**config.mk**
```make
export PLATFORM = ihp-sg13g2
export DESIGN_NAME = adc_multi
export DESIGN_NICKNAME = d
export VERILOG_FILES = /design/src/rtl/adc_pkg.sv /design/src/rtl/adc_ramp_bank.sv /design/src/rtl/adc_multi.sv
export SDC_FILE = /design/constraint.sdc
export NUM_CORES = 1
export LEC_CHECK = 0
export BUFFER_PORTS_ARGS = -buffer_cell sg13g2_buf_4
export CAP_MARGIN = 25
export CORE_ASPECT_RATIO = 2
export CORE_MARGIN = 20
export CORE_UTILIZATION = 35
export CTS_BUF_LIST = sg13g2_buf_4 sg13g2_buf_8 sg13g2_buf_16
export CTS_CLUSTER_DIAMETER = 100
export DETAILED_ROUTE_END_ITERATION = 12
export PLACE_DENSITY = 0.62
export SLEW_MARGIN = 20
export SYNTH_ARGS = -nofsm -noshare
export SYNTH_HDL_FRONTEND = slang
export SYNTH_SLANG_ARGS = --single-unit
```
**constraint.sdc**
```tcl
create_clock -name clk -period 2.25 [get_ports clk]
set_clock_uncertainty 0.15 [all_clocks]
set_input_delay 0.225 -clock clk [delete_from_list [all_inputs] [get_ports clk]]
set_output_delay 0.225 -clock clk [all_outputs]
set_load 0.02 [all_outputs]
```
**src/rtl/adc_pkg.sv**
```systemverilog
// rtl/adc_pkg.sv - shared types and helpers for the multi-channel ADC model
//
// Contents:
//   state_e     : FSM state encoding (ST_IDLE, ST_CONV)
//   MODE_SINGLE : mode input value for a single-channel conversion
//   MODE_SCAN   : mode input value for a scan of every channel
//   clog2_min1  : ceil(log2(n)) clamped to at least 1, used for index widths
package adc_pkg;

  typedef enum logic {
    ST_IDLE = 1'b0,
    ST_CONV = 1'b1
  } state_e;

  localparam logic MODE_SINGLE = 1'b0;
  localparam logic MODE_SCAN   = 1'b1;

  function automatic int clog2_min1(input int n);
    int r;
    r = 0;
    for (int i = 0; i < 31; i++) begin
      if ((1 << i) < n) r = i + 1;
    end
    return (r < 1) ? 1 : r;
  endfunction

endpackage

```
**src/rtl/adc_ramp_bank.sv**
```systemverilog
// rtl/adc_ramp_bank.sv - per-channel deterministic sample ramps
//
// Ports:
//   clk    in  1      clock, rising edge
//   rst    in  1      synchronous active-high reset, clears every ramp
//   adv    in  1      advance ramp[ch] by ch+1 (wraps modulo 2^WIDTH)
//   ch     in  CW     channel addressed for read and advance
//   sample out WIDTH  ramp[ch], combinational read (value before any advance)
module adc_ramp_bank #(
  parameter int WIDTH    = 8,
  parameter int CHANNELS = 4,
  parameter int CW       = 2
) (
  input  logic             clk,
  input  logic             rst,
  input  logic             adv,
  input  logic [CW-1:0]    ch,
  output logic [WIDTH-1:0] sample
);

  logic [WIDTH-1:0] ramp_q [CHANNELS];
  logic [WIDTH-1:0] ramp_d [CHANNELS];

  assign sample = ramp_q[ch];

  // Step size differs per channel so each channel's sequence is distinguishable.
  always_comb begin
    ramp_d = ramp_q;
    if (adv) begin
      ramp_d[ch] = ramp_q[ch] + WIDTH'(ch) + WIDTH'(1);
    end
  end

  always_ff @(posedge clk) begin
    if (rst) begin
      for (int i = 0; i < CHANNELS; i++) begin
        ramp_q[i] <= '0;
      end
    end else begin
      ramp_q <= ramp_d;
    end
  end

endmodule

```
**src/rtl/adc_multi.sv**
```systemverilog
// rtl/adc_multi.sv - clocked multi-channel ADC model with single and scan modes
//
// Optional feature macro: ADC_MULTI_OVR_EN (sticky overrun flag on req while busy).
//
// Ports:
//   clk    in  1      clock, rising edge
//   rst    in  1      synchronous active-high reset
//   req    in  1      conversion request, sampled each edge
//   mode   in  1      0 = single, 1 = scan; sampled when req is accepted
//   ch_sel in  CW     channel for single mode; sampled when req is accepted
//   busy   out 1      conversion in progress
//   rdy    out 1      one-cycle pulse, dat/dat_ch just updated
//   dat    out WIDTH  last converted sample, held until the next result
//   dat_ch out CW     channel of dat
//   ovr    out 1      sticky overrun flag (constant 0 unless ADC_MULTI_OVR_EN)
module adc_multi
  import adc_pkg::*;
#(
  parameter int WIDTH       = 8,
  parameter int CHANNELS    = 4,
  parameter int CONV_CYCLES = 4,
  localparam int CW         = clog2_min1(CHANNELS)
) (
  input  logic             clk,
  input  logic             rst,
  input  logic             req,
  input  logic             mode,
  input  logic [CW-1:0]    ch_sel,
  output logic             busy,
  output logic             rdy,
  output logic [WIDTH-1:0] dat,
  output logic [CW-1:0]    dat_ch,
  output logic             ovr
);

  // Counter runs CONV_CYCLES-1 down to 0; the edge seen at 0 completes.
  localparam int               CNT_W    = clog2_min1(CONV_CYCLES);
  localparam logic [CNT_W-1:0] CNT_LOAD = CNT_W'(CONV_CYCLES - 1);
  localparam logic [CW-1:0]    LAST_CH  = CW'(CHANNELS - 1);

  state_e             state_q, state_d;
  logic               mode_q, mode_d;
  logic [CW-1:0]      ch_q, ch_d;
  logic [CNT_W-1:0]   cnt_q, cnt_d;
  logic [WIDTH-1:0]   dat_q, dat_d;
  logic [CW-1:0]      dat_ch_q, dat_ch_d;
  logic               rdy_q, rdy_d;
  logic               adv;
  logic               ch_ok;
  logic [31:0]        ch_sel_ext;
  logic [WIDTH-1:0]   sample;

  adc_ramp_bank #(
    .WIDTH   (WIDTH),
    .CHANNELS(CHANNELS),
    .CW      (CW)
  ) u_ramp (
    .clk   (clk),
    .rst   (rst),
    .adv   (adv),
    .ch    (ch_q),
    .sample(sample)
  );

  always_comb begin
    state_d  = state_q;
    mode_d   = mode_q;
    ch_d     = ch_q;
    cnt_d    = cnt_q;
    dat_d    = dat_q;
    dat_ch_d = dat_ch_q;
    rdy_d    = 1'b0;
    adv      = 1'b0;

    // Widened compare stays meaningful when CHANNELS is not a power of two.
    ch_sel_ext = 32'(ch_sel);
    ch_ok      = (ch_sel_ext < 32'(CHANNELS));

    case (state_q)
      ST_IDLE: begin
        if (req && (mode == MODE_SCAN || ch_ok)) begin
          mode_d  = mode;
          ch_d    = (mode == MODE_SCAN) ? '0 : ch_sel;
          cnt_d   = CNT_LOAD;
          state_d = ST_CONV;
        end
      end
      ST_CONV: begin
        if (cnt_q != '0) begin
          cnt_d = cnt_q - CNT_W'(1);
        end else begin
          adv      = 1'b1;
          dat_d    = sample;
          dat_ch_d = ch_q;
          rdy_d    = 1'b1;
          if (mode_q == MODE_SCAN && ch_q != LAST_CH) begin
            ch_d  = ch_q + CW'(1);
            cnt_d = CNT_LOAD;
          end else begin
            state_d = ST_IDLE;
          end
        end
      end
    endcase
  end

  always_ff @(posedge clk) begin
    if (rst) begin
      state_q  <= ST_IDLE;
      mode_q   <= MODE_SINGLE;
      ch_q     <= '0;
      cnt_q    <= '0;
      dat_q    <= '0;
      dat_ch_q <= '0;
      rdy_q    <= 1'b0;
    end else begin
      state_q  <= state_d;
      mode_q   <= mode_d;
      ch_q     <= ch_d;
      cnt_q    <= cnt_d;
      dat_q    <= dat_d;
      dat_ch_q <= dat_ch_d;
      rdy_q    <= rdy_d;
    end
  end

  assign busy   = (state_q == ST_CONV);
  assign rdy    = rdy_q;
  assign dat    = dat_q;
  assign dat_ch = dat_ch_q;

`ifdef ADC_MULTI_OVR_EN
  logic ovr_q, ovr_d;

  // The late request is still dropped by the FSM; this only records it.
  always_comb begin
    ovr_d = ovr_q | (req && state_q == ST_CONV);
  end

  always_ff @(posedge clk) begin
    if (rst) begin
      ovr_q <= 1'b0;
    end else begin
      ovr_q <= ovr_d;
    end
  end

  assign ovr = ovr_q;
`else
  assign ovr = 1'b0;
`endif

endmodule

```
### Word-level counts from Yosys, hierarchy flattened

Index checks and enable logic that the tools add are counted.
Widths: inputs -> output; s select.

| word-level totals | value |
|---|---|
| register bits | 49 |
| bits of input ports | 6 |
| output and inout bits | 13 |
| word-level logic and storage cells | 53 |

| cells by class | value |
|---|---|
| add/sub/neg operators | 4 |
| $lt $le $gt $ge | 2 |
| equal/unequal tests | 5 |
| multiplexer cells | 21 |
| bitwise logic cells | 3 |
| reductions and logical operators | 7 |

Operators by type and width:

| kind | number |
|---|---|
| $bwmux 32 | 1 |
| $mux 8 | 3 |
| $bmux 8 s2 | 1 |
| $demux 8 s2 | 1 |
| $mux 2 | 7 |
| $add 8x1->8 const B | 1 |
| $add 8x2->8 | 1 |
| $pmux 2 s2 | 2 |
| $ne 2x2->1 const B | 3 |
| $reduce_and 2->1 | 3 |
| $mux 1 | 5 |
| $ge 3x3->1 const B | 1 |
| $lt 3x1->1 const B | 1 |
| $ne 3x1->1 const B | 1 |
| $not 2->3 | 1 |
| $reduce_and 3->1 | 1 |
| $add 2x1->2 const B | 1 |
| $logic_and 1x1->1 | 2 |
| $ne 2x1->1 const B | 1 |
| $not 1->1 | 2 |
| $pmux 1 s2 | 1 |
| $reduce_bool 2->1 | 1 |
| $sub 2x1->2 const B | 1 |

### Logic depth before layout (Yosys ltp)

Gate-level depths: netlist of the first run.

| depth | value |
|---|---|
| word-level depth | 7 |
| gate-level depth with buffers | 7 |
| mapped depth without buffers | 5 |

### Hierarchy

Synthesis of the first run repeated with hierarchy kept, for this count alone.

| second synthesis, totals | value |
|---|---|
| cell total of the unflattened synthesis | 233 |
| area, all modules | 4485.1 um^2 |

By module, submodules not included:

| module | times used | cells an instance | area an instance (um^2) | seq. area each (um^2) |
|---|---|---|---|---|
| adc_ramp_bank | 1 | 147 | 2961.1 | 1567.6 |
| adc_multi | 1 | 86 | 1524.0 | 832.8 |

### Worst setup path before layout of the first run

OpenSTA, ideal clock, no wires.

| timing path | value |
|---|---|
| kind | register to register |
| start | register ch_q[0] |
| end | register u_ramp.ramp_q[15] in the netlist's numbering |
| library setup time | 126 ps |
| arrival | 998 ps |
| data required time | 1974 ps |
| slack | 976 ps |
| cell stages (with the launch flop) | 7 |
| path buffers | 1 |
| period minus slack after synthesis | 1274 ps |
| cells stage by stage | dfrbpq_1 -> buf_16 -> mux4_1 -> and3_1 -> nand4_1 -> xor2_1 -> a21oi_1 |

| on the way | value |
|---|---|
| cells in the longest elaborated chain, start to end | 7 |
| elaborated cells on any way between the ends | 12 |
| classes of those cells | add/sub: 2; order compare: 2; mux: 6; bitwise: 1; reduce/logical: 1 |

Ends and longest elaborated chain:

| element | line | source |
|---|---|---|
| start: declaration | adc_multi.sv:43 | `logic [CW-1:0] ch_q, ch_d;` |
| start signal: assignment | adc_multi.sv:119 | `ch_q <= ch_d;` |
| $not 2->3 (not written as such) | adc_ramp_bank.sv:30 | `ramp_d[ch] = ramp_q[ch] + WIDTH'(ch) + WIDTH'(1);` |
| $bmux 8 s2 | adc_ramp_bank.sv:30 |  |
| $mux 8 (not written as such) (2 in a row) | adc_ramp_bank.sv:30 |  |
| $add 8x2->8 | adc_ramp_bank.sv:30 |  |
| $add 8x1->8 | adc_ramp_bank.sv:30 |  |
| $bwmux 32 * | adc_ramp_bank.sv:30 |  |
| end signal: assignment | adc_ramp_bank.sv:40 | `ramp_q <= ramp_d;` |
| end: declaration | adc_ramp_bank.sv:21 | `logic [WIDTH-1:0] ramp_q [CHANNELS];` |

Every way passes the cells marked *; elsewhere a longest branch is shown, timed or not. The select of a mux whose other input is x is not followed.
A chain may end at the register's enable or synchronous reset.

### Worst setup path in the final report of the first run

| timing path | value |
|---|---|
| start | register ch_q[0] |
| end | register u_ramp.ramp_q[21] in the netlist's numbering |

The elaborated chain is that of the path after synthesis.

==> results.sh, run 1 <==
export IMPL_number_of_buffers_between_clock_root_and_the_deepest_sink=2
export IMPL_synth_compound_gate_area_share=0.140
export IMPL_syn_area_sq_um=4440
export IMPL_final_cell_area_sq_um=5170
export IMPL_cts_sinks=49
export IMPL_fp_dieArea_sq_um=23800
export IMPL_layout_nets=318
export IMPL_detail_route_wirelength_um=7390
export IMPL_synth_cells=236
export IMPL_io_pin_count=19
export IMPL_std_cell_rows=41
export IMPL_routed_via_density=5.62
export IMPL_post_cts_setup_buffers=0
export IMPL_synth_xor_area_frac=0.0327
export IMPL_tightestPinTransition_ns=0.369
export IMPL_grt_max_degree=9
export IMPL_finalHoldViolations=0
export IMPL_flow_area_growth_from_synthesis_pct=16.6
export IMPL_core_area_sq_um=12300
export IMPL_power_share_sequential=0.648
export IMPL_internal_power_w=0.00157
export IMPL_cellPowerDensity_nw_per_um2=366
export IMPL_groute_usage_overall=0.0464
export IMPL_cts_tree="built"
export IMPL_crit_type="reg -> reg"
export IMPL_drt_pre_antenna_iters=4
export IMPL_setup_violating_endpoint_count_in_the_final_report=0
export IMPL_hpwl_um=5710
export IMPL_clk_latency_ns=0.18
export IMPL_p_leak_nw=459
export IMPL_critical_path_required_ns=2.15
export IMPL_synth_top_cells_by_area="dfrbpq_1 54%, a21oi_1 8.6%, mux4_1 6.9%"
export IMPL_endpoint_kind="register"
export IMPL_synthMuxAreaShare=0.0728
export IMPL_critical_path_startpoint_type="register"
export IMPL_max_clock_freq_mhz=569
export IMPL_yosysTopAreaCell="dfrbpq_1"
export IMPL_drv_fanout=0
export IMPL_cts_htree_levels=3
export IMPL_numCtsBuffers=9
export IMPL_synthMostInstantiatedCell="dfrbpq_1"
export IMPL_holdCritStartpoint="rst"
export IMPL_maximum_vdd_drop_mv=1.86
export IMPL_path_clk_slew_ns=0.03
export IMPL_postRouteAntennaNets=0
export IMPL_grt_first_pass_wirelength_um=11500
export IMPL_tapcell_inserted=0
export IMPL_switching_power_w=0.000319
export IMPL_cts_root_cell="buf_8"
export IMPL_layout_drive_gt1_share=0.104
export IMPL_worst_hold_path_type="in -> reg"
export IMPL_power_switching_fraction=0.168
export IMPL_die_y_um=199
export IMPL_synth_seq_area_share=0.541
export IMPL_synth_seq_cells=49
export IMPL_run_status="completed"
export IMPL_synth_top_cells_by_count="49 x dfrbpq_1, 42 x a21oi_1, 24 x nand2_1, 24 x o21ai_1, 17 x nor2_1"
export IMPL_initial_antenna_violation_count=0
export IMPL_number_of_global_route_vias_before_repair=1774
export IMPL_gp_routability_congestion=0.465
export IMPL_cts_hold_fix_buffers=0
export IMPL_cts_repair_resize_count=0
export IMPL_source_of_the_worst_register_to_register_timing_path="ch_q[0]"
export IMPL_cap_viol_max_count=0
export IMPL_synthesis_area_per_instance_sq_um=18.8
export IMPL_dr_total_vias=1782
export IMPL_post_synth_and_or_nand_nor_area_fraction=0.148
export IMPL_route_layer_metal2_wl_um=4630
export IMPL_port_buffers=17
export IMPL_design_power_total_w=0.00189
export IMPL_critical_path_origin="ch_q[0]"
export IMPL_wl_metal3_um=2620
export IMPL_yosys_most_used_dff="dfrbpq_1"
export IMPL_holdWs_ns=0.0626
export IMPL_final_slew_viol_count=0
export IMPL_placed_area_sq_um=4920
export IMPL_synth_comb_area_leader="simple AND/OR/NAND/NOR gates"
export IMPL_final_layout_setup_total_negative_slack_ns=0
export IMPL_min_period_ns=1.76
export IMPL_share_comb_of_total_power=0.071
export IMPL_die_width_um=120
export IMPL_crit_fanout=8
export IMPL_maxSlewHeadroom=0.853
export IMPL_n_antenna_cell=0
export IMPL_route_detailed_drc=0
export IMPL_rsz0062_at_grt="no"
export IMPL_detailedRoute_firstIterationViolations=95
export IMPL_globalRouteOverflowTotal=0
export IMPL_route_metal4_wl_um=141
export IMPL_yosys_area_top_type_share=0.541
export IMPL_yosysWarningCount=1
export IMPL_clockPowerShare=0.281
export IMPL_number_of_distinct_library_cell_variants_in_the_gate_level_netlist_after_synthesis=29
export IMPL_wl_per_cell_um=23.3
export IMPL_layout_worst_path_cycle_share=0.782
export IMPL_initial_core_util=0.361
export IMPL_cp_data_arrival_time_ns=1.66
critical path, stage by stage, from the launching register on:
cell and delay, ns:
dfrbpq_1 0.23, buf_1 0.28, inv_1 0.19, nor4_2 0.34
buf_1 0.25, o21ai_1 0.10, a21oi_1 0.08
metrics by stage:
stage,utilization,std cells,setup WS (ns)
floorplan,-,284,0.976
global placement,0.401,301,0.532
detailed placement,0.401,301,0.489
CTS,0.421,317,0.469
global route,0.421,317,0.351
finish,0.421,317,0.492
per-layer routing:
metal,part of all wire,global-route usage
Metal5,0,0
Metal4,0.019,0
Metal3,0.35,0.0580
Metal2,0.63,0.138
power by group through the flow:
stage / logic, W / registers, W / clock network, W
floorplan: 0.000111 / 0.00124 / 0
global placement: 0.000132 / 0.00124 / 0
detailed placement: 0.000133 / 0.00124 / 0
CTS: 0.000134 / 0.00123 / 0.000541
global route: 0.000147 / 0.00123 / 0.000573
finish: 0.000134 / 0.00123 / 0.000532
kinds of logic (layout without fill, tap and decap cells):
group                     Yosys count  after routing
and+or+nand+nor                    74             74
AOI/OAI and AO/OA                  68             68
DFF                                49             49
buffers and inverters              24             57
xor gates and xnor gates           10             10
muxes                               9              9
other                               2             50
worst paths after layout:
path | slack (ns) | endpoint | cells after the start
worst max-delay path | 0.49 | u_ramp.ramp_q[21] | 6
worst min-delay path | 0.06 | mode_q | 2
worst max register to register | 0.49 | u_ramp.ramp_q[21] | 6
worst min register to register | 0.13 | u_ramp.ramp_q[1] | 1
cells in the final DEF (no fill, tap or decap), drive strengths merged:
master  count
dfrbpq     49
tiehi      49
buf        43
a21oi      42
o21ai      24
nand2      24
nor2       17
inv        14
nor2b      11
mux4        8
xor2        6
nand2b      6
xnor2       4
nor4        3
nand4       3
a22oi       2
nand3       2
and3        2
or2         2
nor3        2
nand3b      1
and2        1
mux2        1
tielo       1
state kept, by name, summed over array words and instances (netlist names):
register / cells
busy: 1
dat: 8
u_ramp.ramp_q: 32
ch_q: 2
dat_ch: 2
rdy: 1
cnt_q: 2
mode_q: 1
final cells by class:
| class | count | area, sq um |
|---|---|---|
| fillers | 777 | 7100 |
| flip-flops and latches | 49 | 2400 |
| multi-input cells | 161 | 1750 |
| repair buffers | 34 | 376 |
| tie cells | 50 | 363 |
| clock buffers | 9 | 212 |
| clock inverters | 7 | 38.1 |
| inverters | 7 | 38.1 |
Power figures use the tool's default switching activity.
==> run 2: changes to the inputs <==
PLACE_DENSITY = 0.64   (was 0.62)
clock period = 1.5 ns   (was 2.25 ns; I/O delays follow)
==> results.sh, run 2 (synthesis results as in run 1) <==
export IMPL_p_leak_nw=452
export IMPL_detail_route_wirelength_um=7660
export IMPL_rsz0062_at_grt="no"
export IMPL_layout_cells_most_common="tiehi"
export IMPL_initial_core_util=0.361
export IMPL_cts_root_cell="buf_8"
export IMPL_layout_nets=335
export IMPL_route_detailed_drc=0
export IMPL_share_comb_of_total_power=0.079
export IMPL_worst_hold_path_type="in -> reg"
export IMPL_largest_register="u_ramp.ramp_q"
export IMPL_crit_fanout=7
export IMPL_initial_antenna_violation_count=0
export IMPL_die_y_um=199
export IMPL_path_clk_slew_ns=0.03
export IMPL_wl_per_cell_um=22.9
export IMPL_cpLargestDelayFamily="simple AND/OR/NAND/NOR gates"
export IMPL_power_share_sequential=0.647
export IMPL_tapcell_inserted=0
export IMPL_port_buffers=17
export IMPL_maxSlewHeadroom=0.882
export IMPL_grt_max_degree=9
export IMPL_cts_htree_levels=3
export IMPL_io_pin_count=19
export IMPL_final_slew_viol_count=0
export IMPL_die_width_um=120
export IMPL_groute_usage_overall=0.0481
export IMPL_cts_tree="built"
export IMPL_switching_power_w=0.000467
export IMPL_maximum_vdd_drop_mv=2.33
export IMPL_flow_area_growth_from_synthesis_pct=20.5
export IMPL_drv_fanout=0
export IMPL_endpoint_kind="register"
export IMPL_gp_routability_congestion=0.465
export IMPL_dr_total_vias=1898
export IMPL_hpwl_um=5990
export IMPL_largest_register_ff_count=32
export IMPL_delay_of_the_slowest_critical_path_stage_ns=0.24
export IMPL_finalHoldViolations=0
export IMPL_buf_inv_stages_crit_path=2
export IMPL_core_area_sq_um=12300
export IMPL_placed_area_sq_um=5040
export IMPL_layout_worst_path_cycle_share=0.938
export IMPL_critPathSlowestCell="mux4_1"
export IMPL_grt_first_pass_wirelength_um=12200
export IMPL_min_period_ns=1.41
export IMPL_cp_data_arrival_time_ns=1.31
export IMPL_power_switching_fraction=0.164
export IMPL_tightestPinTransition_ns=0.296
export IMPL_postRouteAntennaNets=0
export IMPL_layout_drive_gt1_share=0.120
export IMPL_number_of_global_route_vias_before_repair=1929
export IMPL_cts_sinks=49
export IMPL_clockPowerShare=0.275
export IMPL_numCtsBuffers=9
export IMPL_cp_cell_sequence="buf_8 -> mux4_1 -> and3_1 -> nand4_1 -> xor2_1 -> buf_2 -> a21oi_1"
export IMPL_run_status="completed"
export IMPL_critical_path_required_ns=1.40
export IMPL_critical_path_startpoint_type="register"
export IMPL_dp_worst_setup_slack_ns=-0.0368
export IMPL_crit_type="reg -> reg"
export IMPL_cellPowerDensity_nw_per_um2=532
export IMPL_setup_slack_ns=0.0930
export IMPL_final_cell_area_sq_um=5350
export IMPL_globalRouteOverflowTotal=0
export IMPL_internal_power_w=0.00238
export IMPL_n_antenna_cell=0
export IMPL_std_cell_rows=41
export IMPL_final_cell_mix="49 x tiehi, 47 x dfrbpq_1, 42 x a21oi_1"
export IMPL_fp_dieArea_sq_um=23800
export IMPL_number_of_buffers_between_clock_root_and_the_deepest_sink=2
export IMPL_detailedRoute_firstIterationViolations=114
export IMPL_routed_via_density=5.68
export IMPL_setup_violating_endpoint_count_in_the_final_report=0
export IMPL_drt_pre_antenna_iters=4
export IMPL_max_clock_freq_mhz=711
export IMPL_clk_latency_ns=0.18
export IMPL_cap_viol_max_count=0
[run 2: area by class of cell]
| type | instances | area, sq um |
|---|---|---|
| tie cells | 50 | 363 |
| clock inverters | 7 | 38.1 |
| inverters | 7 | 38.1 |
| clock buffers | 9 | 212 |
| multi-input cells | 161 | 1750 |
| repair buffers | 51 | 546 |
| flip-flops and latches | 49 | 2400 |
| fillers | 761 | 6930 |
[run 2: tightest hold or removal path: cells and delay by family]
| family | cells | cell delay (ns) |
|---|---|---|
| buf+inv | 1 | 0.06 |
| compound gates | 1 | 0.06 |
| simple gates | 1 | 0.04 |
[run 2: path summary, 6_finish.rpt]
path                                       start                 to  slack [ns]  cells after the start
worst max-delay path                     ch_q[0]  u_ramp.ramp_q[31]        0.09                      7
worst min register to register  u_ramp.ramp_q[1]   u_ramp.ramp_q[1]        0.13                      1
worst min-delay path                         req            ch_q[0]        0.03                      3
worst max register to register           ch_q[0]  u_ramp.ramp_q[31]        0.09                      7
[run 2: timing repair]
action,CTS,global route
resized for setup,1,3
setup buffers,0,2
pin swaps,0,3
hold buffers,2,0
setup endpoints to repair,4,20
endpoints found under the hold margin,3,0
[run 2: stage by stage]
stage	total power (W)	util	cells	TNS [ns]	hold WS [ns]
global placement	0.00207	0.410	314	0	0.122
global route	0.00294	0.436	334	0	0.0300
detailed placement	0.00207	0.410	314	-0.107	0.127
finish	0.00284	0.436	334	0	0.0330
floorplan	0.00202	-	284	0	0.106
CTS	0.00286	0.434	332	0	0.0231
[run 2: power groups by stage]
stage	Sequential (W)	Clock [W]	Combinational [W]
after floorplan	0.00185	0	0.000167
after detailed placement	0.00185	0	0.000215
after CTS	0.00184	0.000804	0.000219
final	0.00184	0.000782	0.000224
after global placement	0.00185	0	0.000214
after global routing	0.00184	0.000854	0.000247
[run 2: layer usage]
| layer | vias to the layer above | global-route usage | wire [um] |
|---|---|---|---|
| Metal4 | 0 | 0.00141 | 202 |
| Metal3 | 27 | 0.0586 | 2700 |
| Metal1 | 1000 | - | - |
| Metal2 | 871 | 0.143 | 4760 |
| Metal5 | - | 0 | 0 |
==> run 3: changes to the inputs <==
==> constraint.sdc (replaced) <==
create_clock -name clk -period 1.5 [get_ports clk]
set_clock_uncertainty 0.15 [all_clocks]
set_input_delay 0.075 -clock clk [delete_from_list [all_inputs] [get_ports clk]]
set_output_delay 0.075 -clock clk [all_outputs]
set_load 0.02 [all_outputs]
==> results.sh, run 3 (synthesis results as in run 1) <==
export IMPL_wl_per_cell_um=22.8
export IMPL_cellPowerDensity_nw_per_um2=531
export IMPL_die_y_um=199
export IMPL_setup_violating_endpoint_count_in_the_final_report=0
export IMPL_flow_area_growth_from_synthesis_pct=20.9
export IMPL_finalHoldViolations=0
export IMPL_final_cell_area_sq_um=5360
export IMPL_numCtsBuffers=9
export IMPL_cts_htree_levels=3
export IMPL_std_cell_rows=41
export IMPL_cts_root_cell="buf_8"
export IMPL_ff2ff_setup_slack_ns=0.09
export IMPL_layout_cells_most_common="tiehi"
export IMPL_drt_pre_antenna_iters=4
export IMPL_maxSlewHeadroom=0.885
export IMPL_maximum_vdd_drop_mv=2.35
export IMPL_cp_num_cells=7
export IMPL_cp_cell_sequence="buf_8 -> mux4_1 -> and3_1 -> nand4_1 -> xor2_1 -> buf_2 -> a21oi_1"
export IMPL_initial_core_util=0.361
export IMPL_cts_sinks=49
export IMPL_hpwl_um=5990
export IMPL_n_antenna_cell=0
export IMPL_crit_type="reg -> reg"
export IMPL_placed_area_sq_um=5040
export IMPL_largest_register_ff_count=32
export IMPL_cts_tree="built"
export IMPL_layout_drive_gt1_share=0.119
export IMPL_detail_route_wirelength_um=7640
export IMPL_p_leak_nw=452
export IMPL_cp_data_arrival_time_ns=1.31
export IMPL_number_of_global_route_vias_before_repair=1930
export IMPL_grt_first_pass_wirelength_um=12200
export IMPL_clk_latency_ns=0.18
export IMPL_source_of_the_worst_register_to_register_timing_path="ch_q[0]"
export IMPL_endpoint_kind="register"
export IMPL_path_clk_slew_ns=0.03
export IMPL_run_status="completed"
export IMPL_min_period_ns=1.41
export IMPL_fillers=759
export IMPL_critical_path_startpoint_type="register"
export IMPL_gp_routability_congestion=0.465
export IMPL_delay_of_the_slowest_critical_path_stage_ns=0.24
export IMPL_layout_worst_path_cycle_share=0.938
export IMPL_r2r_end="u_ramp.ramp_q[31]"
export IMPL_drv_fanout=0
export IMPL_critical_path_origin="ch_q[0]"
export IMPL_largest_register="u_ramp.ramp_q"
export IMPL_globalRouteOverflowTotal=0
export IMPL_max_clock_freq_mhz=710
export IMPL_tightestPinTransition_ns=0.287
export IMPL_detailedRoute_firstIterationViolations=133
export IMPL_postRouteAntennaNets=0
export IMPL_grt_max_degree=9
export IMPL_route_detailed_drc=0
export IMPL_critPathSlowestCell="mux4_1"
export IMPL_setup_slack_ns=0.0925
export IMPL_die_width_um=120
export IMPL_core_area_sq_um=12300
export IMPL_rsz0062_at_grt="no"
export IMPL_groute_usage_overall=0.0481
export IMPL_cap_viol_max_count=0
export IMPL_cpLargestDelayFamily="simple AND/OR/NAND/NOR gates"
export IMPL_buf_inv_stages_crit_path=2
export IMPL_crit_fanout=7
export IMPL_number_of_buffers_between_clock_root_and_the_deepest_sink=2
export IMPL_fp_dieArea_sq_um=23800
export IMPL_reg2regPathDepth=7
export IMPL_port_buffers=17
export IMPL_dr_total_vias=1897
export IMPL_dp_worst_setup_slack_ns=-0.0368
export IMPL_final_slew_viol_count=0
export IMPL_layout_nets=336
export IMPL_final_cell_mix="49 x tiehi, 47 x dfrbpq_1, 42 x a21oi_1"
export IMPL_routed_via_density=5.66
export IMPL_holdCritStartpoint="ch_sel[0]"
export IMPL_final_layout_setup_total_negative_slack_ns=0
export IMPL_setup_worst_path_end="u_ramp.ramp_q[31]"
export IMPL_critical_path_required_ns=1.40
export IMPL_io_pin_count=19
export IMPL_tapcell_inserted=0
export IMPL_initial_antenna_violation_count=0
export IMPL_worst_hold_path_type="in -> reg"
==> run 3: changes by cell type in the layout (fill, tap and decap cells not counted) <==
cell           previous run  this run
dlygate4sd3_1             2         3
==> run 3: worst min path at each step <==
| stage | cells after the start | end |
|---|---|---|
| after detailed placement | 2 | u_ramp.ramp_q[27] |
| after global routing | 4 | ch_q[0] |
| after floorplan | 2 | mode_q |
| after CTS | 4 | ch_q[0] |
| after global placement | 2 | u_ramp.ramp_q[19] |
| final | 4 | ch_q[0] |
==> run 3: per-layer routing <==
metal   vias to the layer above  wire length, um  global-route usage
Metal1                     1004                -                   -
Metal2                      864             4760               0.144
Metal3                       29             2700              0.0586
Metal4                        0              179             0.00141
Metal5                        -                0                   0
==> run 3: where the power goes <==
part | switching [W] | total, W | internal, W
Clock | 0.000328 | 0.000784 | 0.000455
Sequential | 0.0000202 | 0.00184 | 0.00182
Combinational | 0.000121 | 0.000225 | 0.000105
Total | 0.000469 | 0.00285 | 0.00238
==> run 3: stage by stage <==
step	utilization	hold WS (ns)	std cells	total power (W)
global route	0.437	0.0175	335	0.00294
floorplan	-	0.0308	284	0.00202
CTS	0.435	0.0106	333	0.00286
global placement	0.410	0.0665	314	0.00207
detailed placement	0.410	0.0706	314	0.00207
finish	0.437	0.0198	335	0.00285
==> run 3: worst register-to-register path: stages (launching register included) <==
cell and delay, ns:
dfrbpq_2 0.22, buf_8 0.10, mux4_1 0.24, and3_1 0.14, nand4_1 0.13, xor2_1 0.13, buf_2 0.10, a21oi_1 0.07
==> run 3: cell type report <==
class                      count  area [sq um]  share of cell area
multi-input combinational    161          1750               0.325
inverter                       7          38.1             0.00710
timing repair buffer          52           562               0.105
clock buffer                   9           212              0.0396
clock inverter                 7          38.1             0.00710
tie                           50           363              0.0677
sequential                    49          2400               0.448
==> run 3: repair_timing <==
item | 4_1_cts | 5_1_grt
hold buffers | 3 | 0
pin swaps | 0 | 3
hold endpoints to repair | 6 | 0
resized for setup | 1 | 3
setup endpoints to repair | 4 | 20
setup buffers | 0 | 2
